--- src/rtl/mem_if_pkg.sv ---
// Shared definitions for the memory-access initiator slice.
// Holds the access FSM state encoding and the default geometry/latency
// parameters used by mem_access_initiator and its latency counter.
package mem_if_pkg;

    localparam int unsigned ADDR_W_DEF = 9;   // 512-word RAM
    localparam int unsigned DATA_W_DEF = 32;
    localparam int unsigned RD_LAT_DEF = 1;   // cycles mem_read held before capture

    typedef enum logic [2:0] {
        ST_IDLE,
        ST_RD_WAIT,
        ST_WR,
        ST_CAPTURE,
        ST_DONE
    } mem_state_t;

endpackage

--- src/rtl/mem_lat_counter.sv ---
// Read-latency down counter.
// Ports:
//   clock       in   rising-edge clock
//   clear       in   asynchronous active-high reset (count -> 0)
//   load        in   load load_value (has priority over dec)
//   load_value  in   W-bit start value
//   dec         in   decrement by one (saturates at zero)
//   zero        out  count == 0
module mem_lat_counter #(
    parameter int unsigned W = 1
) (
    input  logic         clock,
    input  logic         clear,
    input  logic         load,
    input  logic [W-1:0] load_value,
    input  logic         dec,
    output logic         zero
);

    logic [W-1:0] count;

    always_ff @(posedge clock or posedge clear) begin
        if (clear) begin
            count <= '0;
        end else if (load) begin
            count <= load_value;
        end else if (dec && (count != '0)) begin
            count <= count - W'(1);
        end
    end

    assign zero = (count == '0);

endmodule

--- src/rtl/mem_access_initiator.sv ---
// Bus-master end of the memory-subsystem interface. Turns one-shot load/store
// requests into MAR/MDR/RAM strobes, captures load data and reports completion
// with a one-cycle done pulse (err flags an out-of-range address).
// Ports:
//   clock, clear          clock / asynchronous active-high reset
//   start, is_store       request strobe and direction (sampled when ready=1)
//   addr, wdata           request word address and store data
//   ready                 high in IDLE only
//   done, err             completion pulse, err valid with done
//   rdata                 data of the last successful load
//   mem_address           MAR to RAM
//   mem_read, mem_write   RAM strobes
//   mem_wdata             MDR to RAM
//   mem_rdata             RAM read data
module mem_access_initiator
    import mem_if_pkg::*;
#(
    parameter int unsigned ADDR_W = ADDR_W_DEF,
    parameter int unsigned DATA_W = DATA_W_DEF,
    parameter int unsigned RD_LAT = RD_LAT_DEF
) (
    input  logic              clock,
    input  logic              clear,
    input  logic              start,
    input  logic              is_store,
    input  logic [31:0]       addr,
    input  logic [DATA_W-1:0] wdata,
    output logic              ready,
    output logic              done,
    output logic              err,
    output logic [DATA_W-1:0] rdata,
    output logic [ADDR_W-1:0] mem_address,
    output logic              mem_read,
    output logic              mem_write,
    output logic [DATA_W-1:0] mem_wdata,
    input  logic [DATA_W-1:0] mem_rdata
);

    localparam int unsigned CNT_W = (RD_LAT < 2) ? 1 : $clog2(RD_LAT + 1);
    localparam logic [CNT_W-1:0] CNT_INIT = CNT_W'(RD_LAT - 1);

    mem_state_t        state, next_state;
    logic [ADDR_W-1:0] mar;
    logic [DATA_W-1:0] mdr;
    logic [DATA_W-1:0] rdata_q;
    logic              err_q;
    logic              out_of_range;
    logic              accept;
    logic              cnt_load, cnt_dec, cnt_zero;

    // Any set bit above the RAM word range makes the request invalid.
    assign out_of_range = ((addr >> ADDR_W) != 32'd0);
    assign accept       = (state == ST_IDLE) && start;

    mem_lat_counter #(.W(CNT_W)) u_lat_counter (
        .clock      (clock),
        .clear      (clear),
        .load       (cnt_load),
        .load_value (CNT_INIT),
        .dec        (cnt_dec),
        .zero       (cnt_zero)
    );

    always_ff @(posedge clock or posedge clear) begin
        if (clear) begin
            state <= ST_IDLE;
        end else begin
            state <= next_state;
        end
    end

    // rdata is kept apart from MDR so stores and errored requests, which
    // also load MDR, never disturb the last load result.
    always_ff @(posedge clock or posedge clear) begin
        if (clear) begin
            mar     <= '0;
            mdr     <= '0;
            rdata_q <= '0;
            err_q   <= 1'b0;
        end else begin
            if (accept) begin
                mar   <= addr[ADDR_W-1:0];
                err_q <= out_of_range;
                if (is_store) begin
                    mdr <= wdata;
                end
            end
            if (state == ST_CAPTURE) begin
                mdr     <= mem_rdata;
                rdata_q <= mem_rdata;
            end
        end
    end

    always_comb begin
        next_state = state;
        cnt_load   = 1'b0;
        cnt_dec    = 1'b0;
        unique case (state)
            ST_IDLE: begin
                if (start) begin
                    if (out_of_range) begin
                        next_state = ST_DONE;
                    end else if (is_store) begin
                        next_state = ST_WR;
                    end else begin
                        next_state = ST_RD_WAIT;
                        cnt_load   = 1'b1;
                    end
                end
            end
            ST_RD_WAIT: begin
                if (cnt_zero) begin
                    next_state = ST_CAPTURE;
                end else begin
                    cnt_dec = 1'b1;
                end
            end
            ST_WR:      next_state = ST_DONE;
            ST_CAPTURE: next_state = ST_DONE;
            ST_DONE:    next_state = ST_IDLE;
            default:    next_state = ST_IDLE;
        endcase
    end

    assign ready       = (state == ST_IDLE);
    assign done        = (state == ST_DONE);
    assign err         = (state == ST_DONE) && err_q;
    assign mem_read    = (state == ST_RD_WAIT) || (state == ST_CAPTURE);
    assign mem_write   = (state == ST_WR);
    assign mem_address = mar;
    assign mem_wdata   = mdr;
    assign rdata       = rdata_q;

endmodule

--- config.mk ---
export PLATFORM = asap7
export DESIGN_NAME = mem_access_initiator
export DESIGN_NICKNAME = d
export VERILOG_FILES = /design/src/rtl/mem_if_pkg.sv /design/src/rtl/mem_lat_counter.sv /design/src/rtl/mem_access_initiator.sv
export SDC_FILE = /design/constraint.sdc
export NUM_CORES = 1
export LEC_CHECK = 0
export ABC_AREA = 0
export BUFFER_PORTS_ARGS = -buffer_cell BUFx2_ASAP7_75t_R
export CAP_MARGIN = 30
export CORE_ASPECT_RATIO = 1.1
export CORE_UTILIZATION = 56
export CORNER = BC
export CTS_BUF_LIST = BUFx8_ASAP7_75t_R
export DETAILED_ROUTE_END_ITERATION = 8
export PLACE_DENSITY_LB_ADDON = 0.25
export SYNTH_ARGS = -nofsm -noshare
export SYNTH_HDL_FRONTEND = slang
export SYNTH_SLANG_ARGS = --single-unit
--- constraint.sdc ---
# times in ps, capacitances in fF
create_clock -name clock -period 516 [get_ports clock]
set_input_delay 0 -clock clock [delete_from_list [all_inputs] [get_ports clock]]
set_output_delay 0 -clock clock [all_outputs]
set_load 2 [all_outputs]
==> metrics.yaml, run 1 <==
status:
  status: "complete, but fails checks"
  failed_checks: "hold timing"
floorplan:
  die_y_um: 12.8
  die_w_um: 11.8
  rows: 39
  start_util: 0.577
  core_area_um2: 102
  ios: 178
  die_area_um2: 151
grt:
  grt_pass1_vias: 5813
  grt_overflow_total: 0
  grt_pass1_wl_um: 2730
  gr-usage-all-layers: 0.141
  grt_max_degree: 65
place:
  dpl_cell_area_um2: 75.9
  port_buffers: 177
  routabilityCongestion: 0.570
  dp_cells: 740
  place_hpwl_um: 1020
yosys:
  yosysUniqueCellTypes: 23
  synth.cell_area_um2: 59.1
  yosys.area_share.simple: 0.208
  synth-xor-area-share: 0
  synth_adder_area_share: 0
  synth-compound-area-share: 0.181
  ys_warn_count: 1
  ys_seq_area_frac: 0.501
  synth_comb_area_leader: "simple AND/OR/NAND/NOR gates"
  ys_seq_elements: 78
  synth_cells: 432
  synth_area_per_cell_um2: 0.137
worst_setup_path:
  r2r_end: "mem_wdata[19]"
  worstSetupEndpointType: "flip-flop"
  arrival_ps: 322
  crit_slowest_cell: "DFFASRHQNx1"
  cp.required_ps: 551
  cpLargestDelayFamily: "compound AO/OA/AOI/OAI gates"
  cp.depth: 5
  reg2reg_slack_ps: 229
  cpPeakStageDelay_ps: 77
  worst_setup_path_start_kind: "flip-flop"
  path_max_fanout: 41
  path_buf_inv: 1
  r2r_start: "state[2]"
  rr_worst_depth: 5
  cp_cell_sequence: "AND4x1, AO32x2, BUFx16f, NOR2x1, AO21x2"
  critPathKind: "reg -> reg"
final_layout:
  area_growth_pct: 55.4
  final_layout_size_suffix_gt1_frac: 0.542
  fin_cells: 942
  nFillCells: 319
  final_area_um2: 91.8
  multiInputGateArea_um2: 23.0
  finalNetCount: 959
  diodes: 0
  finish.utilization: 0.897
  ff_latch_area_um2: 29.6
power:
  powerDensity_nw_per_um2: 5790
  p_leak_nw: 47.3
  finalPower_uw: 531
  peakVddDrop_v: 0.00265
detailed_routing:
  first_pass_iters: 4
  drt-wirelength-per-cell_um: 1.99
  ant_nets: 0
  vias: 5926
  totalWireLength_um: 1880
  viasPerCell: 6.29
  drt-initial-drc-count: 138
  drc: 0
timing:
  slew_headroom: 0.554
  skew_ps: 1.97
  fmax_mhz: 3480
  fin_setup_tns_ps: 0
  grt_setup_unrepaired: "false"
  finalCritPeriodShare: 0.557
  hold_ws_ps: -2.14
  finalSetupViolCount: 0
  slew_viol_final: 0
  worst_pin_slew_ps: 143
  hold_violations: 2
  finalCriticalPeriod_ps: 287
clocking:
  cts_buffers: 9
  postCtsSetupRepairBufs: 0
  h-tree-depth: 3
  cts.path.max_buffers: 2
  cts.sinks: 78
  cts_resized: 0
  clkLatencyLatePin_ps: 40
  path_clk_slew_ps: 12
  cts_hold_buf: 152
  clock-root-buffer: "BUFx8"
  cts_tree: "done"
job:
  drv_cap: 0
hold_path:
  min_path_type: "in -> async"
[Yosys cell counts (all sizes together)]
| library cell | instances | area share |
|---|---|---|
| AND2 | 2 | 0.0030 |
| AND3 | 5 | 0.0074 |
| AND4 | 33 | 0.057 |
| AND5 | 1 | 0.0020 |
| AO21 | 66 | 0.10 |
| AO32 | 1 | 0.0020 |
| BUF | 30 | 0.050 |
| DFFASRHQN | 78 | 0.50 |
| INV | 80 | 0.059 |
| NAND2 | 35 | 0.052 |
| NOR2 | 35 | 0.052 |
| OA21 | 43 | 0.074 |
| OR2 | 11 | 0.016 |
| OR3 | 2 | 0.0030 |
| OR4 | 7 | 0.012 |
| OR5 | 2 | 0.0039 |
| TIEHI | 1 | 0.00074 |
[cell usage in the layout, fill, tap and decap left out, drive strengths merged]
cell type,count
OR5,2
DFFASRHQN,78
OR2,11
AND5,1
OA21,43
AND2,2
NAND2,35
OR4,7
AO21,66
OR3,2
AND4,33
TIEHI,78
AO32,1
AND3,5
BUF,379
INV,86
NOR2,35
[final cells by class]
class	instances	area share
Multi-Input combinational cell	243	0.251
Tie cell	78	0.0372
Clock inverter	6	0.00302
Timing Repair Buffer	369	0.304
Tap cell	78	0.0248
Inverter	80	0.0384
Clock buffer	10	0.0191
Sequential cell	78	0.322
[report_power, final]
part,switching (mW),total (mW),internal (mW)
Sequential,0.0164,0.202,0.185
Combinational,0.0714,0.160,0.0886
Clock,0.0792,0.169,0.0902
[sequential cells by signal, indices dropped and copies added, names as in the netlist]
register and flops:
err_q 1, rdata 32, mem_wdata 32, u_lat_counter.count 1, state 3, mem_address 9
[worst register-to-register path, stage delays in order (launching register included)]
cell         delay (ps)
DFFASRHQNx1          77
AND4x1               61
AO32x2               62
BUFx16f              36
NOR2x1               27
AO21x2               20
[stage by stage]
stage          hold WS (ps)  setup WS, ps
6_report              -2.14           229
3_3_place_gp           16.4           211
4_1_cts               -12.7           214
2_1_floorplan          4.88           342
3_5_place_dp           16.5           217
5_1_grt              0.0129           225
[how the worst max path moves through the flow]
stage / start / end / slack [ps]
finish: state[2] / mem_wdata[19] / 229
floorplan: state[2] / rdata[0] / 342
global placement: state[2] / rdata[7] / 211
global route: state[2] / mem_wdata[19] / 225
detailed placement: state[2] / mem_wdata[21] / 217
CTS: state[2] / mem_wdata[16] / 214
[cells by family after synthesis]
family,after synthesis
other,1
AND/OR/NAND/NOR,133
buffers and inverters,110
flip-flops,78
AO/OA/AOI/OAI,110
[layer usage]
metal,up-vias,track usage,routed length (µm)
M7,-,0,0
M2,3017,0.273,512
M3,612,0.310,994
M6,0,0,0
M4,125,0.0519,255
M5,0,0.0564,115
M1,2172,-,-
Power figures use the tool's default switching activity.
==> run 2, diff against run 1 <==
--- a/config.mk
+++ b/config.mk
@@ -9,7 +9,7 @@
 export BUFFER_PORTS_ARGS = -buffer_cell BUFx2_ASAP7_75t_R
 export CAP_MARGIN = 30
 export CORE_ASPECT_RATIO = 1.1
-export CORE_UTILIZATION = 56
+export CORE_UTILIZATION = 52
 export CORNER = BC
 export CTS_BUF_LIST = BUFx8_ASAP7_75t_R
 export DETAILED_ROUTE_END_ITERATION = 8
==> constraint.sdc (replaced) <==
# times in ps, capacitances in fF
create_clock -name clock -period 269 [get_ports clock]
set_input_delay 0 -clock clock [delete_from_list [all_inputs] [get_ports clock]]
set_output_delay 0 -clock clock [all_outputs]
set_load 2 [all_outputs]
==> metrics.yaml, run 2 (synthesis gave the netlist of run 1 again) <==
detailed_routing:
  wl_m4_um: 235
  route.m3.wl_um: 876
  vias: 5872
  first_pass_iters: 4
  wirelength_m2_um: 507
  drt-initial-drc-count: 142
  totalWireLength_um: 1720
  viasPerCell: 6.17
  ant_nets: 0
  drt-wirelength-per-cell_um: 1.81
  drc: 0
status:
  status: "completed"
final_layout:
  finish.utilization: 0.822
  final_area_um2: 91.9
  nFillCells: 476
  final_common_cell: "BUFx2"
  area_growth_pct: 55.5
  finalNetCount: 967
  final_cell_mix: "BUFx2, INVx1, DFFASRHQNx1, TIEHIx1, OA21x2"
  final_layout_size_suffix_gt1_frac: 0.548
  ff_latch_area_um2: 29.6
  diodes: 0
  fin_cells: 952
  multiInputGateArea_um2: 23.0
hold_path:
  whs_endpoint: "mem_wdata[20]"
  hp-start: "wdata[20]"
  min_path_type: "in -> reg"
  hold_path_depth: 4
worst_setup_path:
  rr_worst_depth: 6
  cp.required_ps: 297
  worstSetupEndpointType: "flip-flop"
  r2r_start: "state[2]"
  cpPeakStageDelay_ps: 49
  path_max_fanout: 38
  crit_slowest_cell: "DFFASRHQNx1"
  cpLargestDelayFamily: "simple AND/OR/NAND/NOR gates"
  reg2reg_slack_ps: 46
  path_buf_inv: 3
  r2r_end: "rdata[8]"
  cp_cell_sequence: "INVx1, OR3x2, BUFx6f, NAND2x1, OA21x2, BUFx2"
  critPathKind: "reg -> reg"
  arrival_ps: 251
  worst_setup_path_start_kind: "flip-flop"
floorplan:
  die_area_um2: 160
  start_util: 0.528
  rows: 41
  core_area_um2: 112
  ios: 178
  die_y_um: 13.2
  die_w_um: 12.2
timing:
  slew_headroom: 0.500
  finalSetupViolCount: 0
  skew_ps: 1.84
  fmax_mhz: 4490
  hold_violations: 0
  finalCriticalPeriod_ps: 223
  finalCritPeriodShare: 0.829
  worst_pin_slew_ps: 160
  fin_setup_tns_ps: 0
  grt_setup_unrepaired: "false"
  slew_viol_final: 0
grt:
  grt_overflow_total: 0
  m4_usage: 0.0493
  grt_max_degree: 79
  use_m2: 0.257
  m3_usage: 0.253
  grt_pass1_wl_um: 2620
  gr-usage-all-layers: 0.125
  grt_pass1_vias: 5592
  busiest_layer: "M2"
power:
  p_leak_nw: 46.5
  swShare: 0.304
  comb_power_share: 0.296
  peakVddDrop_v: 0.00628
  powerDensity_nw_per_um2: 11100
  power_switching_uw: 311
  seq_power_share: 0.375
  power.internal_uw: 713
  clkPwrFrac: 0.329
place:
  dp_cells: 748
  place_hpwl_um: 1020
  routabilityCongestion: 0.553
  port_buffers: 177
  dpl_cell_area_um2: 75.9
clocking:
  cts_buffers: 9
  postCtsSetupRepairBufs: 0
  cts_resized: 0
  clock-root-buffer: "BUFx8"
  clkLatencyLatePin_ps: 40
  cts_hold_buf: 154
  h-tree-depth: 3
  cts.path.max_buffers: 2
  path_clk_slew_ps: 12
  cts.sinks: 78
  cts_tree: "done"
job:
  drv_cap: 0
[run 2: changes by cell type in the layout (fill, tap and decap cells not counted)]
| cell | change |
|---|---|
| BUFx16f | -4 |
| BUFx6f | +4 |
| INVx3 | +1 |
| BUFx3 | +3 |
| BUFx2 | +5 |
| BUFx8 | +1 |
| INVx1 | -3 |
| INVx2 | -1 |
[run 2: metrics by stage]
stage	total power [mW]	setup slack (ps)	hold slack, ps
2_1_floorplan	0.545	94.9	4.88
3_3_place_gp	0.631	59.2	16.4
3_5_place_dp	0.634	53.8	16.5
4_1_cts	1.01	51.0	-13.2
5_1_grt	1.05	40.7	-0.428
6_report	1.02	46.1	0.467
[run 2: layout make-up]
cell class,count,share of cell area
clock buffer,11,0.0209
clock inverter,3,0.00175
inverter,80,0.0384
multi-input combinational,243,0.251
sequential,78,0.322
tap,82,0.0260
tie,78,0.0371
timing repair buffer,377,0.303
[run 2: worst max path at each step]
stage / start / end / slack [ps] / depth (start not counted)
2_1_floorplan: state[2] / rdata[0] / 95 / 7
3_3_place_gp: state[2] / mem_wdata[28] / 59 / 5
3_5_place_dp: state[2] / mem_wdata[0] / 54 / 5
4_1_cts: state[2] / mem_wdata[31] / 51 / 5
5_1_grt: state[2] / mem_wdata[25] / 41 / 5
6_report: state[2] / rdata[8] / 46 / 6
[run 2: worst register-to-register path, delay by kind of cell (launching register included)]
kind / cells / stage delay, ps
DFF: 1 / 49
buffers and inverters: 3 / 63
AOI/OAI and AO/OA: 1 / 18
and+or+nand+nor: 2 / 81
[run 2: power by group through the flow]
stage          sequential, mW  clock [mW]  combinational, mW
5_1_grt                 0.386       0.352              0.317
4_1_cts                 0.384       0.339              0.289
3_5_place_dp            0.390           0              0.245
2_1_floorplan           0.387           0              0.158
3_3_place_gp            0.390           0              0.242
6_report                0.384       0.337              0.303
[run 2: per-layer routing]
metal / part of all wire / up-vias
M7: 0 / -
M6: 0 / 0
M5: 0.059 / 0
M4: 0.14 / 113
M3: 0.51 / 575
M2: 0.29 / 2998
M1: - / 2186
==> run 3, diff against run 2 <==
--- a/config.mk
+++ b/config.mk
@@ -5,11 +5,11 @@
 export SDC_FILE = /design/constraint.sdc
 export NUM_CORES = 1
 export LEC_CHECK = 0
-export ABC_AREA = 0
+export ABC_AREA = 1
 export BUFFER_PORTS_ARGS = -buffer_cell BUFx2_ASAP7_75t_R
 export CAP_MARGIN = 30
 export CORE_ASPECT_RATIO = 1.1
-export CORE_UTILIZATION = 52
+export CORE_UTILIZATION = 47
 export CORNER = BC
 export CTS_BUF_LIST = BUFx8_ASAP7_75t_R
 export DETAILED_ROUTE_END_ITERATION = 8
==> constraint.sdc (replaced) <==
# times in ps, capacitances in fF
create_clock -name clock -period 185 [get_ports clock]
set_input_delay 0 -clock clock [delete_from_list [all_inputs] [get_ports clock]]
set_output_delay 0 -clock clock [all_outputs]
set_load 2 [all_outputs]
==> metrics.yaml, run 3 <==
yosys:
  yosysUniqueCellTypes: 23
  synthArstFlopShare: 1.00
  synth_top_area_cell: "DFFASRHQNx1"
  synth_area_leaders: "DFFASRHQNx1, INVx1, OAI21x1, NAND2x2, NAND2x1"
  synth_adder_area_share: 0
  synth_comb_area_leader: "compound AO/OA/AOI/OAI gates"
  synth_top_area_frac: 0.483
  ys_warn_count: 1
  synth-compound-area-share: 0.199
  synth-xor-area-share: 0
  synth_area_per_cell_um2: 0.138
  synth_cells: 443
  yosys.area_share.simple: 0.193
  yosys-top-cells-count: "INVx1, DFFASRHQNx1, NAND2x1, OAI21x1, AO21x1"
  yosysMostFrequentCell: "INVx1"
  ys_seq_area_frac: 0.483
  ys_seq_elements: 78
  synth.cell_area_um2: 61.2
  synth_flop_cell: "DFFASRHQNx1"
place:
  port_buffers: 177
  routabilityCongestion: 0.545
  place_hpwl_um: 1040
  dp_cells: 785
clocking:
  cts_buffers: 9
  clkLatencyLatePin_ps: 40
  cts.path.max_buffers: 2
  cts.sinks: 78
  postCtsSetupRepairBufs: 0
  cts_tree: "done"
  path_clk_slew_ps: 12
  clock-root-buffer: "BUFx8"
  h-tree-depth: 3
floorplan:
  die_y_um: 14.0
  die_w_um: 12.9
  core_area_um2: 128
  rows: 44
  start_util: 0.477
  ios: 178
  die_area_um2: 180
final_layout:
  fin_cells: 988
  finalNetCount: 996
  diodes: 0
  final_cell_mix: "BUFx2, INVx1, DFFASRHQNx1, TIEHIx1, NAND2x1"
  final_layout_size_suffix_gt1_frac: 0.494
  nFillCells: 621
  final_common_cell: "BUFx2"
  area_growth_pct: 56.3
timing:
  finalSetupViolCount: 0
  finalCritPeriodShare: 0.971
  hold_ws_ps: -0.0433
  finalCriticalPeriod_ps: 180
  fin_setup_tns_ps: 0
  hold_violations: 1
  slew_viol_final: 0
  fmax_mhz: 5570
  grt_setup_unrepaired: "false"
  worst_pin_slew_ps: 99.6
  slew_headroom: 0.689
  skew_ps: 2.63
status:
  failed_checks: "hold timing"
  status: "complete, but fails checks"
detailed_routing:
  wl_m4_um: 158
  drt-initial-drc-count: 80
  first_pass_iters: 4
  route.m3.wl_um: 812
  viasPerCell: 5.49
  vias: 5428
  ant_nets: 0
  wirelength_m2_um: 483
  totalWireLength_um: 1540
  drt-wirelength-per-cell_um: 1.56
  drc: 0
worst_setup_path:
  worstSetupEndpointType: "flip-flop"
  critPathKind: "reg -> reg"
  cp.required_ps: 211
  cpPeakStageDelay_ps: 50
  path_max_fanout: 16
  crit_slowest_cell: "DFFASRHQNx1"
  cp_cell_sequence: "AND3x4, NAND2x2, NOR2x2, NOR2x2, BUFx6f, NAND2x2, OAI21x1"
  cpLargestDelayFamily: "simple AND/OR/NAND/NOR gates"
  arrival_ps: 206
  path_buf_inv: 1
  worst_setup_path_start_kind: "flip-flop"
power:
  peakVddDrop_v: 0.0134
  powerDensity_nw_per_um2: 25800
  p_leak_nw: 51.7
grt:
  grt_pass1_vias: 5376
  grt_max_degree: 40
  grt_pass1_wl_um: 2420
  grt_overflow_total: 0
  gr-usage-all-layers: 0.104
job:
  drv_cap: 0
hold_path:
  min_path_type: "in -> reg"
[run 3: cell count changes after synthesis, moves of 28 or more]
cell     change
NAND2x2     +29
AOI21x1     +30
OA21x2      -36
OAI21x1     +41
AO21x2      -28
AND4x1      -33
INVx1       +38
[run 3: routing by layer]
metal  GRT usage  share of wire
M2         0.201           0.31
M7             0              0
M6             0              0
M3         0.224           0.53
M4        0.0399           0.10
M5        0.0413          0.055
[run 3: kinds of logic after synthesis]
logic type | Yosys count
other | 1
AND/OR/NAND/NOR | 112
buffers and inverters | 138
flip-flops | 78
AO/OA/AOI/OAI | 114
[run 3: final cells by class]
type / instances / area [µm²] / share of cell area
well taps: 88 / 2.57 / 0.0268
inverters: 118 / 5.19 / 0.0543
clock inverters: 6 / 0.379 / 0.00396
repair buffers: 385 / 28.9 / 0.302
clock buffers: 9 / 1.57 / 0.0165
tie cells: 78 / 3.41 / 0.0357
multi-input cells: 226 / 24.1 / 0.252
flip-flops and latches: 78 / 29.6 / 0.309
[run 3: final timing paths]
path	start	end	slack, ps	cells after the start
max reg2reg	state[0]	mem_wdata[8]	5	7
max	state[0]	mem_wdata[8]	5	7
min reg2reg	rdata[0]	rdata[0]	39	1
max in group asynchronous	clear	mem_wdata[25]	108	5
min in group asynchronous	clear	rdata[7]	2	4
min	wdata[26]	mem_wdata[26]	-0.04	5
[run 3: where the power goes]
group	switching, mW	internal [mW]	leakage, nW
Sequential	0.0545	0.774	8.65
Combinational	0.654	0.526	41.5
Clock	0.229	0.233	1.60
Total	0.938	1.53	51.7
[run 3: tightest hold or removal path, cell delays in order]
cell     delay [ps]
BUFx2            10
BUFx2            12
BUFx2            13
AOI21x1           9
OAI21x1           7
[run 3: timing repair]
item	4_1_cts	5_1_grt
endpoints found under the hold margin	102	27
hold buffers	162	26
gates resized for setup	0	3
endpoints found under the setup margin	0	8
[run 3: stage by stage]
step	worst slack [ps]	util	instance area, µm²	power [mW]
after floorplan	3.40	-	64.6	1.60
after global placement	11.8	0.622	79.8	1.91
after detailed placement	7.62	0.622	79.8	1.92
after CTS	5.81	0.729	93.6	2.46
after global routing	0.993	0.745	95.6	2.55
final	5.38	0.745	95.6	2.47
